## src/rtl/mem_port_arbiter_if.sv

```systemverilog
// mem_port_arbiter_if: fetch/data request ports and memory command bus of the arbiter
interface mem_port_arbiter_if;
  logic        if_req;
  logic [31:0] if_addr;
  logic        if_ready;
  logic [31:0] if_rdata;
  logic        d_req;
  logic        d_we;
  logic [31:0] d_addr;
  logic [31:0] d_wdata;
  logic        d_ready;
  logic [31:0] d_rdata;
  logic        mem_valid;
  logic        mem_we;
  logic [31:0] mem_addr;
  logic [31:0] mem_wdata;
  logic [31:0] mem_rdata;
  logic        busy;
  modport master (
    output if_req, if_addr, d_req, d_we, d_addr, d_wdata, mem_rdata,
    input  if_ready, if_rdata, d_ready, d_rdata, mem_valid, mem_we, mem_addr, mem_wdata, busy
  );
  modport slave (
    input  if_req, if_addr, d_req, d_we, d_addr, d_wdata, mem_rdata,
    output if_ready, if_rdata, d_ready, d_rdata, mem_valid, mem_we, mem_addr, mem_wdata, busy
  );
endinterface

```

## src/rtl/mem_port_arbiter.sv

```systemverilog
// mem_port_arbiter: shares one fixed-latency memory between fetch and data, data first with fetch starvation guard
module mem_port_arbiter #(
  parameter int MEM_LATENCY  = 4,
  parameter int STARVE_LIMIT = 3
) (
  input logic clk,
  input logic reset,
  mem_port_arbiter_if.slave bus
);
  localparam logic [1:0] IDLE = 2'd0, ISSUE = 2'd1, WAIT = 2'd2, DONE = 2'd3;
  localparam logic [3:0] LAT = 4'(MEM_LATENCY), LIM = 4'(STARVE_LIMIT);
  logic [1:0]  state_q, state_d;
  logic [3:0]  cnt_q, cnt_d, starve_q, starve_d;
  logic        grant_d_q, grant_d_d;
  logic        if_ready_q, if_ready_d, d_ready_q, d_ready_d;
  logic [31:0] if_rdata_q, if_rdata_d, d_rdata_q, d_rdata_d;
  logic        mem_valid_q, mem_valid_d, mem_we_q, mem_we_d, busy_q, busy_d;
  logic [31:0] mem_addr_q, mem_addr_d, mem_wdata_q, mem_wdata_d;
  logic        grant, win_d, last;
  always_comb begin
    grant       = state_q == IDLE && (bus.if_req || bus.d_req);
    win_d       = bus.d_req && !(bus.if_req && starve_q == LIM);
    last        = state_q == WAIT && cnt_q == 4'd1;
    state_d     = state_q == IDLE  ? (grant ? ISSUE : IDLE) :
                  state_q == ISSUE ? WAIT :
                  state_q == WAIT  ? (last ? DONE : WAIT) : IDLE;
    cnt_d       = state_q == ISSUE ? LAT : state_q == WAIT ? cnt_q - 4'd1 : cnt_q;
    grant_d_d   = grant ? win_d : grant_d_q;
    starve_d    = !grant ? starve_q :
                  !win_d ? 4'd0 :
                  (bus.if_req && starve_q < LIM) ? starve_q + 4'd1 : starve_q;
    mem_valid_d = grant;
    mem_we_d    = grant ? win_d && bus.d_we : mem_we_q;
    mem_addr_d  = grant ? (win_d ? bus.d_addr : bus.if_addr) : mem_addr_q;
    mem_wdata_d = grant && win_d ? bus.d_wdata : mem_wdata_q;
    if_rdata_d  = last && !mem_we_q && !grant_d_q ? bus.mem_rdata : if_rdata_q;
    d_rdata_d   = last && !mem_we_q && grant_d_q ? bus.mem_rdata : d_rdata_q;
    if_ready_d  = last && !grant_d_q;
    d_ready_d   = last && grant_d_q;
    busy_d      = state_d != IDLE;
  end
  always_ff @(posedge clk) begin
    if (reset) begin
      state_q     <= IDLE;
      cnt_q       <= 4'd0;
      starve_q    <= 4'd0;
      grant_d_q   <= 1'b0;
      if_ready_q  <= 1'b0;
      d_ready_q   <= 1'b0;
      if_rdata_q  <= 32'd0;
      d_rdata_q   <= 32'd0;
      mem_valid_q <= 1'b0;
      mem_we_q    <= 1'b0;
      mem_addr_q  <= 32'd0;
      mem_wdata_q <= 32'd0;
      busy_q      <= 1'b0;
    end else begin
      state_q     <= state_d;
      cnt_q       <= cnt_d;
      starve_q    <= starve_d;
      grant_d_q   <= grant_d_d;
      if_ready_q  <= if_ready_d;
      d_ready_q   <= d_ready_d;
      if_rdata_q  <= if_rdata_d;
      d_rdata_q   <= d_rdata_d;
      mem_valid_q <= mem_valid_d;
      mem_we_q    <= mem_we_d;
      mem_addr_q  <= mem_addr_d;
      mem_wdata_q <= mem_wdata_d;
      busy_q      <= busy_d;
    end
  end
  assign bus.if_ready  = if_ready_q;
  assign bus.if_rdata  = if_rdata_q;
  assign bus.d_ready   = d_ready_q;
  assign bus.d_rdata   = d_rdata_q;
  assign bus.mem_valid = mem_valid_q;
  assign bus.mem_we    = mem_we_q;
  assign bus.mem_addr  = mem_addr_q;
  assign bus.mem_wdata = mem_wdata_q;
  assign bus.busy      = busy_q;
endmodule

```

## src/flat_wrapper.sv

```systemverilog
// flat-port wrapper written by rule: the top's interface ports become plain ports
module mem_port_arbiter_flat 
#(
  parameter int MEM_LATENCY  = 4,
  parameter int STARVE_LIMIT = 3
)
  (clk, reset, bus_if_req, bus_if_addr, bus_d_req, bus_d_we, bus_d_addr, bus_d_wdata, bus_mem_rdata, bus_if_ready, bus_if_rdata, bus_d_ready, bus_d_rdata, bus_mem_valid, bus_mem_we, bus_mem_addr, bus_mem_wdata, bus_busy);
  mem_port_arbiter_if bus_i ();
  input logic clk;
  input logic reset;
  input wire logic [$bits(bus_i.if_req)-1:0] bus_if_req;
  input wire logic [$bits(bus_i.if_addr)-1:0] bus_if_addr;
  input wire logic [$bits(bus_i.d_req)-1:0] bus_d_req;
  input wire logic [$bits(bus_i.d_we)-1:0] bus_d_we;
  input wire logic [$bits(bus_i.d_addr)-1:0] bus_d_addr;
  input wire logic [$bits(bus_i.d_wdata)-1:0] bus_d_wdata;
  input wire logic [$bits(bus_i.mem_rdata)-1:0] bus_mem_rdata;
  output wire logic [$bits(bus_i.if_ready)-1:0] bus_if_ready;
  output wire logic [$bits(bus_i.if_rdata)-1:0] bus_if_rdata;
  output wire logic [$bits(bus_i.d_ready)-1:0] bus_d_ready;
  output wire logic [$bits(bus_i.d_rdata)-1:0] bus_d_rdata;
  output wire logic [$bits(bus_i.mem_valid)-1:0] bus_mem_valid;
  output wire logic [$bits(bus_i.mem_we)-1:0] bus_mem_we;
  output wire logic [$bits(bus_i.mem_addr)-1:0] bus_mem_addr;
  output wire logic [$bits(bus_i.mem_wdata)-1:0] bus_mem_wdata;
  output wire logic [$bits(bus_i.busy)-1:0] bus_busy;
  assign bus_i.if_req = bus_if_req;
  assign bus_i.if_addr = bus_if_addr;
  assign bus_i.d_req = bus_d_req;
  assign bus_i.d_we = bus_d_we;
  assign bus_i.d_addr = bus_d_addr;
  assign bus_i.d_wdata = bus_d_wdata;
  assign bus_i.mem_rdata = bus_mem_rdata;
  assign bus_if_ready = bus_i.if_ready;
  assign bus_if_rdata = bus_i.if_rdata;
  assign bus_d_ready = bus_i.d_ready;
  assign bus_d_rdata = bus_i.d_rdata;
  assign bus_mem_valid = bus_i.mem_valid;
  assign bus_mem_we = bus_i.mem_we;
  assign bus_mem_addr = bus_i.mem_addr;
  assign bus_mem_wdata = bus_i.mem_wdata;
  assign bus_busy = bus_i.busy;
  mem_port_arbiter #(.MEM_LATENCY(MEM_LATENCY), .STARVE_LIMIT(STARVE_LIMIT)) u_core (.clk(clk), .reset(reset), .bus(bus_i));
endmodule
```

## config.mk

```make
export PLATFORM = asap7
export DESIGN_NAME = mem_port_arbiter_flat
export DESIGN_NICKNAME = d
export VERILOG_FILES = /design/src/rtl/mem_port_arbiter_if.sv /design/src/rtl/mem_port_arbiter.sv /design/src/flat_wrapper.sv
export SDC_FILE = /design/constraint.sdc
export NUM_CORES = 1
export LEC_CHECK = 0
export BUFFER_PORTS_ARGS = -buffer_cell BUFx2_ASAP7_75t_R
export CAP_MARGIN = 5
export CORE_UTILIZATION = 30
export CORNER = BC
export CTS_BUF_LIST = BUFx8_ASAP7_75t_R
export DETAILED_ROUTE_END_ITERATION = 8
export HOLD_SLACK_MARGIN = 10.0
export PLACE_DENSITY = 0.53
export SLEW_MARGIN = 20
export SYNTH_ARGS = -nofsm -noshare
export SYNTH_HDL_FRONTEND = slang
export SYNTH_SLANG_ARGS = --single-unit
```

## constraint.sdc

```tcl
# times in ps, capacitances in fF
create_clock -name clk -period 179 [get_ports clk]
set_clock_uncertainty 15 [all_clocks]
set_input_delay 35.8 -clock clk [delete_from_list [all_inputs] [get_ports clk]]
set_output_delay 35.8 -clock clk [all_outputs]
set_load 0.5 [all_outputs]
```

==> results of run 1 <==
worst reg2reg max path, delay by kind of cell, from the launching register on:
family	cells	stage delay, ps
buffers and inverters	3	44
DFF	1	45
AOI/OAI and AO/OA	1	25
and+or+nand+nor	2	65
registers in the layout, summed over array words and instances, names as in the netlist:
register and cells:
u_core.bus.if_rdata 32, u_core.bus.mem_valid 1, u_core.bus.if_ready 1, u_core.bus.mem_addr 32
u_core.grant_d_q 1, u_core.bus.mem_we 1, u_core.starve_q 4, u_core.state_q 2
u_core.cnt_q 4, u_core.bus.d_rdata 32, u_core.bus.mem_wdata 32, u_core.bus.d_ready 1
u_core.bus.busy 1
logic make-up after synthesis:
kind of cell    synth area share [%]
compound gates                  24.9
flops                           45.7
xor+xnor                       0.524
simple gates                    16.7
buf+inv                         12.2
timing repair:
item / in CTS / in global routing
setup endpoints to repair: 132 / 133
hold buffers: 217 / 2
gates resized for setup: 14 / 32
pin swaps: 5 / 20
setup buffers: 3 / 4
hold endpoints to repair: 135 / 2
gates cloned: 9 / 7
cells in the mapped netlist, drive strengths merged:
cell    number  share of area (%)
BUF         63                5.3
NOR2         4               0.38
AND5         1               0.13
OA21        70                7.8
NOR3         3               0.52
NAND2       39                3.7
OAI21        1               0.13
AOI21        4               0.51
XNOR2        3               0.52
DFFHQN     144                 46
AND4         1               0.11
OR2          1              0.095
OR4         68                7.6
AND2        38                3.6
INV        144                6.9
AO211        1               0.25
OA211      100                 13
AO21        37                3.5
AND3         6               0.57
power by group through the flow:
stage / Clock [uW] / Sequential [uW] / Combinational (uW)
finish: 1030 / 1420 / 1060
global route: 1090 / 1430 / 1110
CTS: 1050 / 1420 / 1020
detailed placement: 0 / 1460 / 868
global placement: 0 / 1460 / 870
floorplan: 0 / 1460 / 590
final cells by class:
class	count	area share (%)
clock buffers	17	2.10
clock inverters	15	1.11
inverters	144	4.49
multi-input cells	378	28.1
flip-flops and latches	144	29.7
well taps	128	2.64
repair buffers	569	31.9
layer usage:
metal	part of all wire, %	vias up
M1	-	3506
M2	40	4532
M3	44	529
M4	11	134
M5	4.7	0
M6	0	0
M7	0	-
final timing paths:
path | start | end | slack (ps) | cells after the start
setup / recovery | u_core.state_q[0] | u_core.bus.d_rdata[5] | -17 | 6
hold reg to reg | u_core.grant_d_q | u_core.bus.d_ready | 28 | 2
setup reg to reg | u_core.state_q[0] | u_core.bus.d_rdata[5] | -17 | 6
hold / removal | bus_if_addr[1] | u_core.bus.mem_addr[1] | 12 | 4
per-stage QoR:
step	area, um^2	setup TNS, ps	power [uW]	worst slack (ps)
finish	142	-1113	3510	-16.6
global route	142	-1599	3620	-20.3
CTS	139	-923	3490	-14.4
detailed placement	117	-1758	2330	-19.3
global placement	117	-1624	2330	-17.4
floorplan	92.7	-1259	2050	-21.1
==> reports/metrics.csv, run 1 <==
metric,value,unit
status,finished with violations,
violations,setup timing,
path_delay_family,simple AND/OR/NAND/NOR gates,
rsz0062_at_grt,true,
grt_pass1_wl,4.20,mm
peakVddDrop,7.10,mV
syn2layout_area_growth,54.1,%
layout_setup_ws,-16.6,ps
cap_violations,0,
fin_cells,1395,
syn-cell-area,91.9,um^2
hp-class,in -> reg,
p_int,2460,uW
worstSkewPairLatency,48,ps
path_clk_slew,15,ps
multi_input_area,39.8,um^2
final_core_utilization,47.0,%
antenna_left,0,
htree_levels,4,
dpl.hpwl,1.77,mm
place_inst,1121,
gp_congestion,0.542,
worstPathCellList,"INVx3, OR4x2, BUFx6f, BUFx6f, OR4x1, OA211x2",
mostFrequentLayoutCell,BUFx2,
fp.dieH,19.5,um
m4_length,293,um
period_needed,196,ps
arrival,227,ps
seqPwrFrac,40.6,%
diodes,0,
finalMaxSlewViolations,0,
p_sw,1050,uW
slowest_delay,45,ps
fillers,1472,
path_common_cell,BUFx6f,
syn-num-nets,861,
num_io_pins,266,
grt_busiest_layer,M2,
finalHoldViolations,0,
finalCritPeriodShare,109,%
cp.buffers_inverters,3,
cts_tree,done,
grt_max_degree,51,
drt-m2-wl,1.11,mm
vias,8701,
p_comb_share,30.2,%
p_leak,0.0944,uW
p_clk_share,29.3,%
initial_core_util,30.5,%
cts.sinks,144,
holdWs,11.7,ps
tightest_slew,69.4,ps
grt_overflow,0,
syn_inst,728,
slowest_stage,DFFHQNx1,
use_m2,19.2,%
cp.required,210,ps
io_buffers,265,
maxSlewHeadroom,78.3,%
rows,64,
sw_frac_of_total,29.9,%
ys_seq_area_share,45.7,%
grt_use_m3,15.7,%
ff_latch_area,42.0,um^2
finalSetupViolCount,114,
worstSetupEndpointType,flop,
drive_gt1_share,65.7,%
wl_per_cell,1.97,um
crit_type,reg -> reg,
cts_buffer_depth,2,
die-area,380,um^2
drt_iter0_drc,148,
cp_max_fo,11,
power_density,24800,nW/um^2
core-area,301,um^2
yosysWarnings,1,
first_pass_iters,4,
chipWidth,19.5,um
nets,1387,
synth_seq_cells,144,
layout_common_cells,"BUFx2 (488), DFFHQNx1 (144), INVx1 (141)",
max_freq,5110,MHz
start_kind,flop,
routed_wl,2.74,mm
track_usage,8.56,%
grtUsagem4,4.31,%
grt_pass1_vias,8350,
synth_area_per_cell,0.126,um^2
synth.distinct_cells,23,
clk_root_buffer_cell,BUFx8,
m3_length,1.21,mm
via_per_inst,6.24,
drc_errors,0,
numCtsBuffers,17,
Note: power is estimated with default switching activity, not from simulation.
==> inputs of run 2 (changes only) <==
CELL_PAD_IN_SITES_DETAIL_PLACEMENT = 1   (was default)
CELL_PAD_IN_SITES_GLOBAL_PLACEMENT = 1   (was default)
PLACE_DENSITY = 0.66   (was 0.53)
==> reports/metrics.csv, run 2 (synthesized netlist as in run 1, its figures left out) <==
metric,value,unit,change
status,finished with violations,,
violations,setup timing,,
gp_congestion,0.552,,+2.0%
start_kind,flop,,
grt_overflow,0,,unchanged
diodes,0,,unchanged
drive_gt1_share,65.5,%,-0.15 points
drt_iter0_drc,131,,-11%
dpl-instance-area,117,um^2,about the same
arrival,223,ps,-4 ps
chipWidth,19.5,um,unchanged
max_freq,5200,MHz,+1.8%
clk_root_buffer_cell,BUFx8,,
numCtsBuffers,17,,unchanged
num_io_pins,266,,unchanged
power_density,25200,nW/um^2,+1.7%
finalMaxSlewViolations,0,,unchanged
tightest_slew,46.5,ps,-22.9 ps
cp.required,210,ps,about the same
worst-r2r-cell-count,5,,-1
worstSetupEndpointType,flop,,
rsz0062_at_grt,true,,
grt_pass1_vias,8657,,+3.7%
finalSetupViolCount,123,,+7.9%
core-area,301,um^2,unchanged
hold_depth,4,,unchanged
grt_pass1_wl,4.64,mm,+10%
r2r_end,u_core.bus.if_rdata[5],,
final_core_utilization,47.0,%,about the same
path_clk_slew,15,ps,about the same
crit_type,reg -> reg,,
initial_core_util,30.5,%,unchanged
io_buffers,265,,unchanged
routed_wl,3.03,mm,+10%
r2r_setup_slack,-13,ps,+3 ps
layout_setup_ws,-13.1,ps,+3.48 ps
dpl_worst_slack,-16.5,ps,+2.85 ps
syn2layout_area_growth,54.2,%,about the same
drc_errors,0,,unchanged
mostFrequentLayoutCell,BUFx2,,
finalCritPeriodShare,107,%,-1.9 points
worstSkewPairLatency,48,ps,about the same
track_usage,9.52,%,+0.96 points
p_leak,0.0931,uW,-1.4%
reg2reg_from,u_core.cnt_q[1],,
peakVddDrop,6.71,mV,-5.5%
cts_buffer_depth,2,,unchanged
cts_tree,done,,
grt_max_degree,41,,-20%
fillers,2101,,+43%
vias,8790,,+1.0%
nets,1370,,-1.2%
maxSlewHeadroom,85.5,%,+7.2 points
cp_max_fo,27,,+16
layout_common_cells,"BUFx2 (472), DFFHQNx1 (143), INVx1 (142)",,
cap_violations,0,,unchanged
die-area,380,um^2,unchanged
crit_end,u_core.bus.if_rdata[5],,
hp-class,in -> reg,,
finalHoldViolations,0,,unchanged
wl_per_cell,2.20,um,+12%
first_pass_iters,3,,-1
cts.sinks,144,,unchanged
fin_area,142,um^2,about the same
period_needed,192,ps,-3.48 ps
antenna_left,0,,unchanged
rows,64,,unchanged
dpl.hpwl,1.89,mm,+6.7%
hp-start,bus_if_addr[4],,
via_per_inst,6.38,,+2.3%
fp.dieH,19.5,um,unchanged
startpoint,u_core.cnt_q[1],,
htree_levels,4,,unchanged
[run 2: repair_timing]
action / CTS / global route
resized for setup: 28 / 28
gates cloned: 10 / 2
hold buffers: 205 / 1
pin swaps: 5 / 5
endpoints found under the setup margin: 133 / 138
endpoints found under the hold margin: 135 / 1
setup buffers: 6 / 3
[run 2: how the worst min path moves through the flow]
stage                                    endpoint  slack [ps]
final                      u_core.bus.mem_addr[4]          11
after global routing      u_core.bus.mem_addr[14]          10
after detailed placement       u_core.starve_q[2]          32
after floorplan                u_core.starve_q[2]          21
after global placement         u_core.starve_q[2]          32
after CTS                 u_core.bus.mem_addr[10]          10
[run 2: worst max-delay path, stage by stage (launching register included)]
cell and delay (ps):
DFFHQNx1 40, INVx1 10, OR4x2 41, BUFx6f 22, OR4x1 29, OA211x2 25
[run 2: through the flow]
step                      power (uW)  cells  TNS (ps)  hold WS (ps)
after floorplan                 2050    728     -1259          21.3
after global placement          2330   1120     -1448          31.7
after detailed placement        2330   1120     -1619          31.9
after CTS                       3540   1373     -1033          10.0
after global routing            3670   1378     -1404          9.96
final                           3580   1378      -856          11.4
[run 2: power by group]
group	internal, uW	total [uW]	leakage [uW]	switching (uW)
registers	1370	1430	0.0235	55.8
logic	606	1070	0.0658	465
clock network	529	1070	0.00385	546
total	2510	3580	0.0931	1070
[run 2: area by class of cell]
cell class                 count  area [um^2]  share of cell area, %
multi-input combinational    378         40.3                   28.4
clock buffer                  19         3.32                   2.35
sequential                   144         42.0                   29.6
clock inverter                13         2.07                   1.46
tap                          128         3.73                   2.63
inverter                     144         6.36                   4.49
timing repair buffer         552         43.9                   31.0
[run 2: per-layer routing]
| metal | global-route usage (%) | vias to the layer above | wire length, um |
|---|---|---|---|
| M7 | 0 | - | 0 |
| M6 | 0 | 0 | 0 |
| M5 | 3.11 | 0 | 136 |
| M4 | 4.41 | 140 | 302 |
| M3 | 18.2 | 522 | 1380 |
| M2 | 21.0 | 4657 | 1210 |
| M1 | - | 3471 | - |
==> inputs of run 3 (changes only) <==
ABC_AREA = 0   (was default)
GPL_TIMING_DRIVEN = 0   (was default)
==> reports/metrics.csv, run 3 (synthesized netlist as in run 1, its figures left out) <==
metric,value,unit,change
status,finished with violations,,
violations,setup timing,,
maxSlewHeadroom,81.0,%,-4.5 points
drc_errors,0,,unchanged
finalSetupTns,-1513,ps,-657 ps
grt_overflow,0,,unchanged
grt_max_degree,17,,-59%
drt_iter0_drc,136,,+3.8%
rsz0062_at_grt,true,,
routed_wl,3.12,mm,+3.1%
finalCritPeriodShare,113,%,+5.6 points
hp-class,in -> reg,,
cp_max_fo,7,,-74%
rows,64,,unchanged
finalSetupViolCount,133,,+8.1%
dpl.hpwl,2.01,mm,+6.5%
worstSetupEndpointType,flop,,
die-area,380,um^2,unchanged
vias,8835,,+0.51%
io_buffers,264,,-0.38%
cts_tree,done,,
track_usage,9.69,%,+0.17 points
chipWidth,19.5,um,unchanged
finalMaxSlewViolations,0,,unchanged
worstSkewPairLatency,49,ps,+2 ps
cts_buffer_depth,2,,unchanged
first_pass_iters,4,,+1
grt_busiest_layer,M2,,
startpoint,u_core.cnt_q[0],,
finalHoldViolations,0,,unchanged
layout_setup_ws,-23.2,ps,-10.0 ps
initial_core_util,30.5,%,unchanged
arrival,229,ps,+6 ps
tightest_slew,60.9,ps,+14.4 ps
hp-start,bus_if_addr[30],,
clk_root_buffer_cell,BUFx8,,
period_needed,202,ps,+10.0 ps
use_m2,20.6,%,-0.41 points
max_freq,4950,MHz,-5.0%
nets,1396,,+1.9%
wl_per_cell,2.22,um,+1.2%
diodes,0,,unchanged
via_per_inst,6.29,,-1.3%
drive_gt1_share,65.4,%,-0.16 points
power_density,25400,nW/um^2,+0.67%
antenna_left,0,,unchanged
final_core_utilization,47.4,%,+0.39 points
gp_congestion,0.553,,about the same
core-area,301,um^2,unchanged
crit_type,reg -> reg,,
reg2reg_from,u_core.cnt_q[0],,
cts.sinks,144,,unchanged
peakVddDrop,6.73,mV,+0.29%
fp.dieH,19.5,um,unchanged
p_leak,0.0939,uW,+0.84%
mostFrequentLayoutCell,BUFx2,,
path_clk_slew,15,ps,about the same
numCtsBuffers,17,,unchanged
htree_levels,4,,unchanged
cap_violations,0,,unchanged
num_io_pins,266,,unchanged
cp.required,205,ps,-4 ps
grtUsagem4,4.76,%,+0.35 points
start_kind,flop,,
syn2layout_area_growth,55.5,%,
grt_pass1_vias,8826,,+2.0%
layout_common_cells,"BUFx2 (521), DFFHQNx1 (143), INVx1 (140)",,
grt_use_m3,19.4,%,+1.2 points
grt_pass1_wl,4.70,mm,+1.2%
-- run 3: layout make-up --
cell class,count,area [um^2]
Fill cell,2177,159
Buffer,60,6.39
Multi-Input combinational cell,377,39.1
Tap cell,128,3.73
Sequential cell,144,42.0
Clock buffer,18,3.15
Clock inverter,14,2.57
Timing Repair Buffer,519,39.5
Inverter,144,6.39
-- run 3: routing by layer --
layer	part of all wire, %	wire, um
M4	10	324
M7	0	0
M6	0	0
M3	47	1450
M5	3.7	114
M2	39	1230
-- run 3: where the power goes --
group | total (uW) | internal [uW] | leakage [uW] | switching (uW)
Combinational | 1070 | 605 | 0.0662 | 460
Clock | 1140 | 531 | 0.00419 | 607
Sequential | 1430 | 1370 | 0.0235 | 53.2
-- run 3: final timing paths --
| path | cells after the start | to | slack [ps] |
|---|---|---|---|
| max reg2reg | 5 | u_core.bus.d_rdata[27] | -23 |
| max | 5 | u_core.bus.d_rdata[27] | -23 |
| min reg2reg | 1 | u_core.starve_q[3] | 25 |
| min | 4 | u_core.bus.mem_addr[30] | 12 |
-- run 3: timing repair --
item / in CTS / in global routing
pin swaps: 17 / 18
hold buffers: 219 / 3
hold endpoints to repair: 139 / 3
gates cloned: 11 / 2
endpoints found under the setup margin: 131 / 139
resized for setup: 57 / 15
setup buffers: 14 / 6
-- run 3: stage by stage --
stage | std cells | area (um^2) | power [uW] | hold WS (ps) | setup slack [ps]
finish | 1404 | 143 | 3630 | 12.0 | -23.2
global route | 1404 | 143 | 3740 | 10.2 | -27.3
CTS | 1394 | 142 | 3620 | 10.0 | -22.8
detailed placement | 1120 | 116 | 2300 | 23.0 | -43.1
global placement | 1120 | 116 | 2300 | 22.6 | -42.6
floorplan | 728 | 92.7 | 2050 | 21.3 | -21.1
-- run 3: worst max-delay path, cell delays in order (launching register included) --
cell and delay, ps:
DFFHQNx2 49, OR4x2 42, BUFx6f 21, NOR3x2 22, BUFx6f 20, OA211x2 20
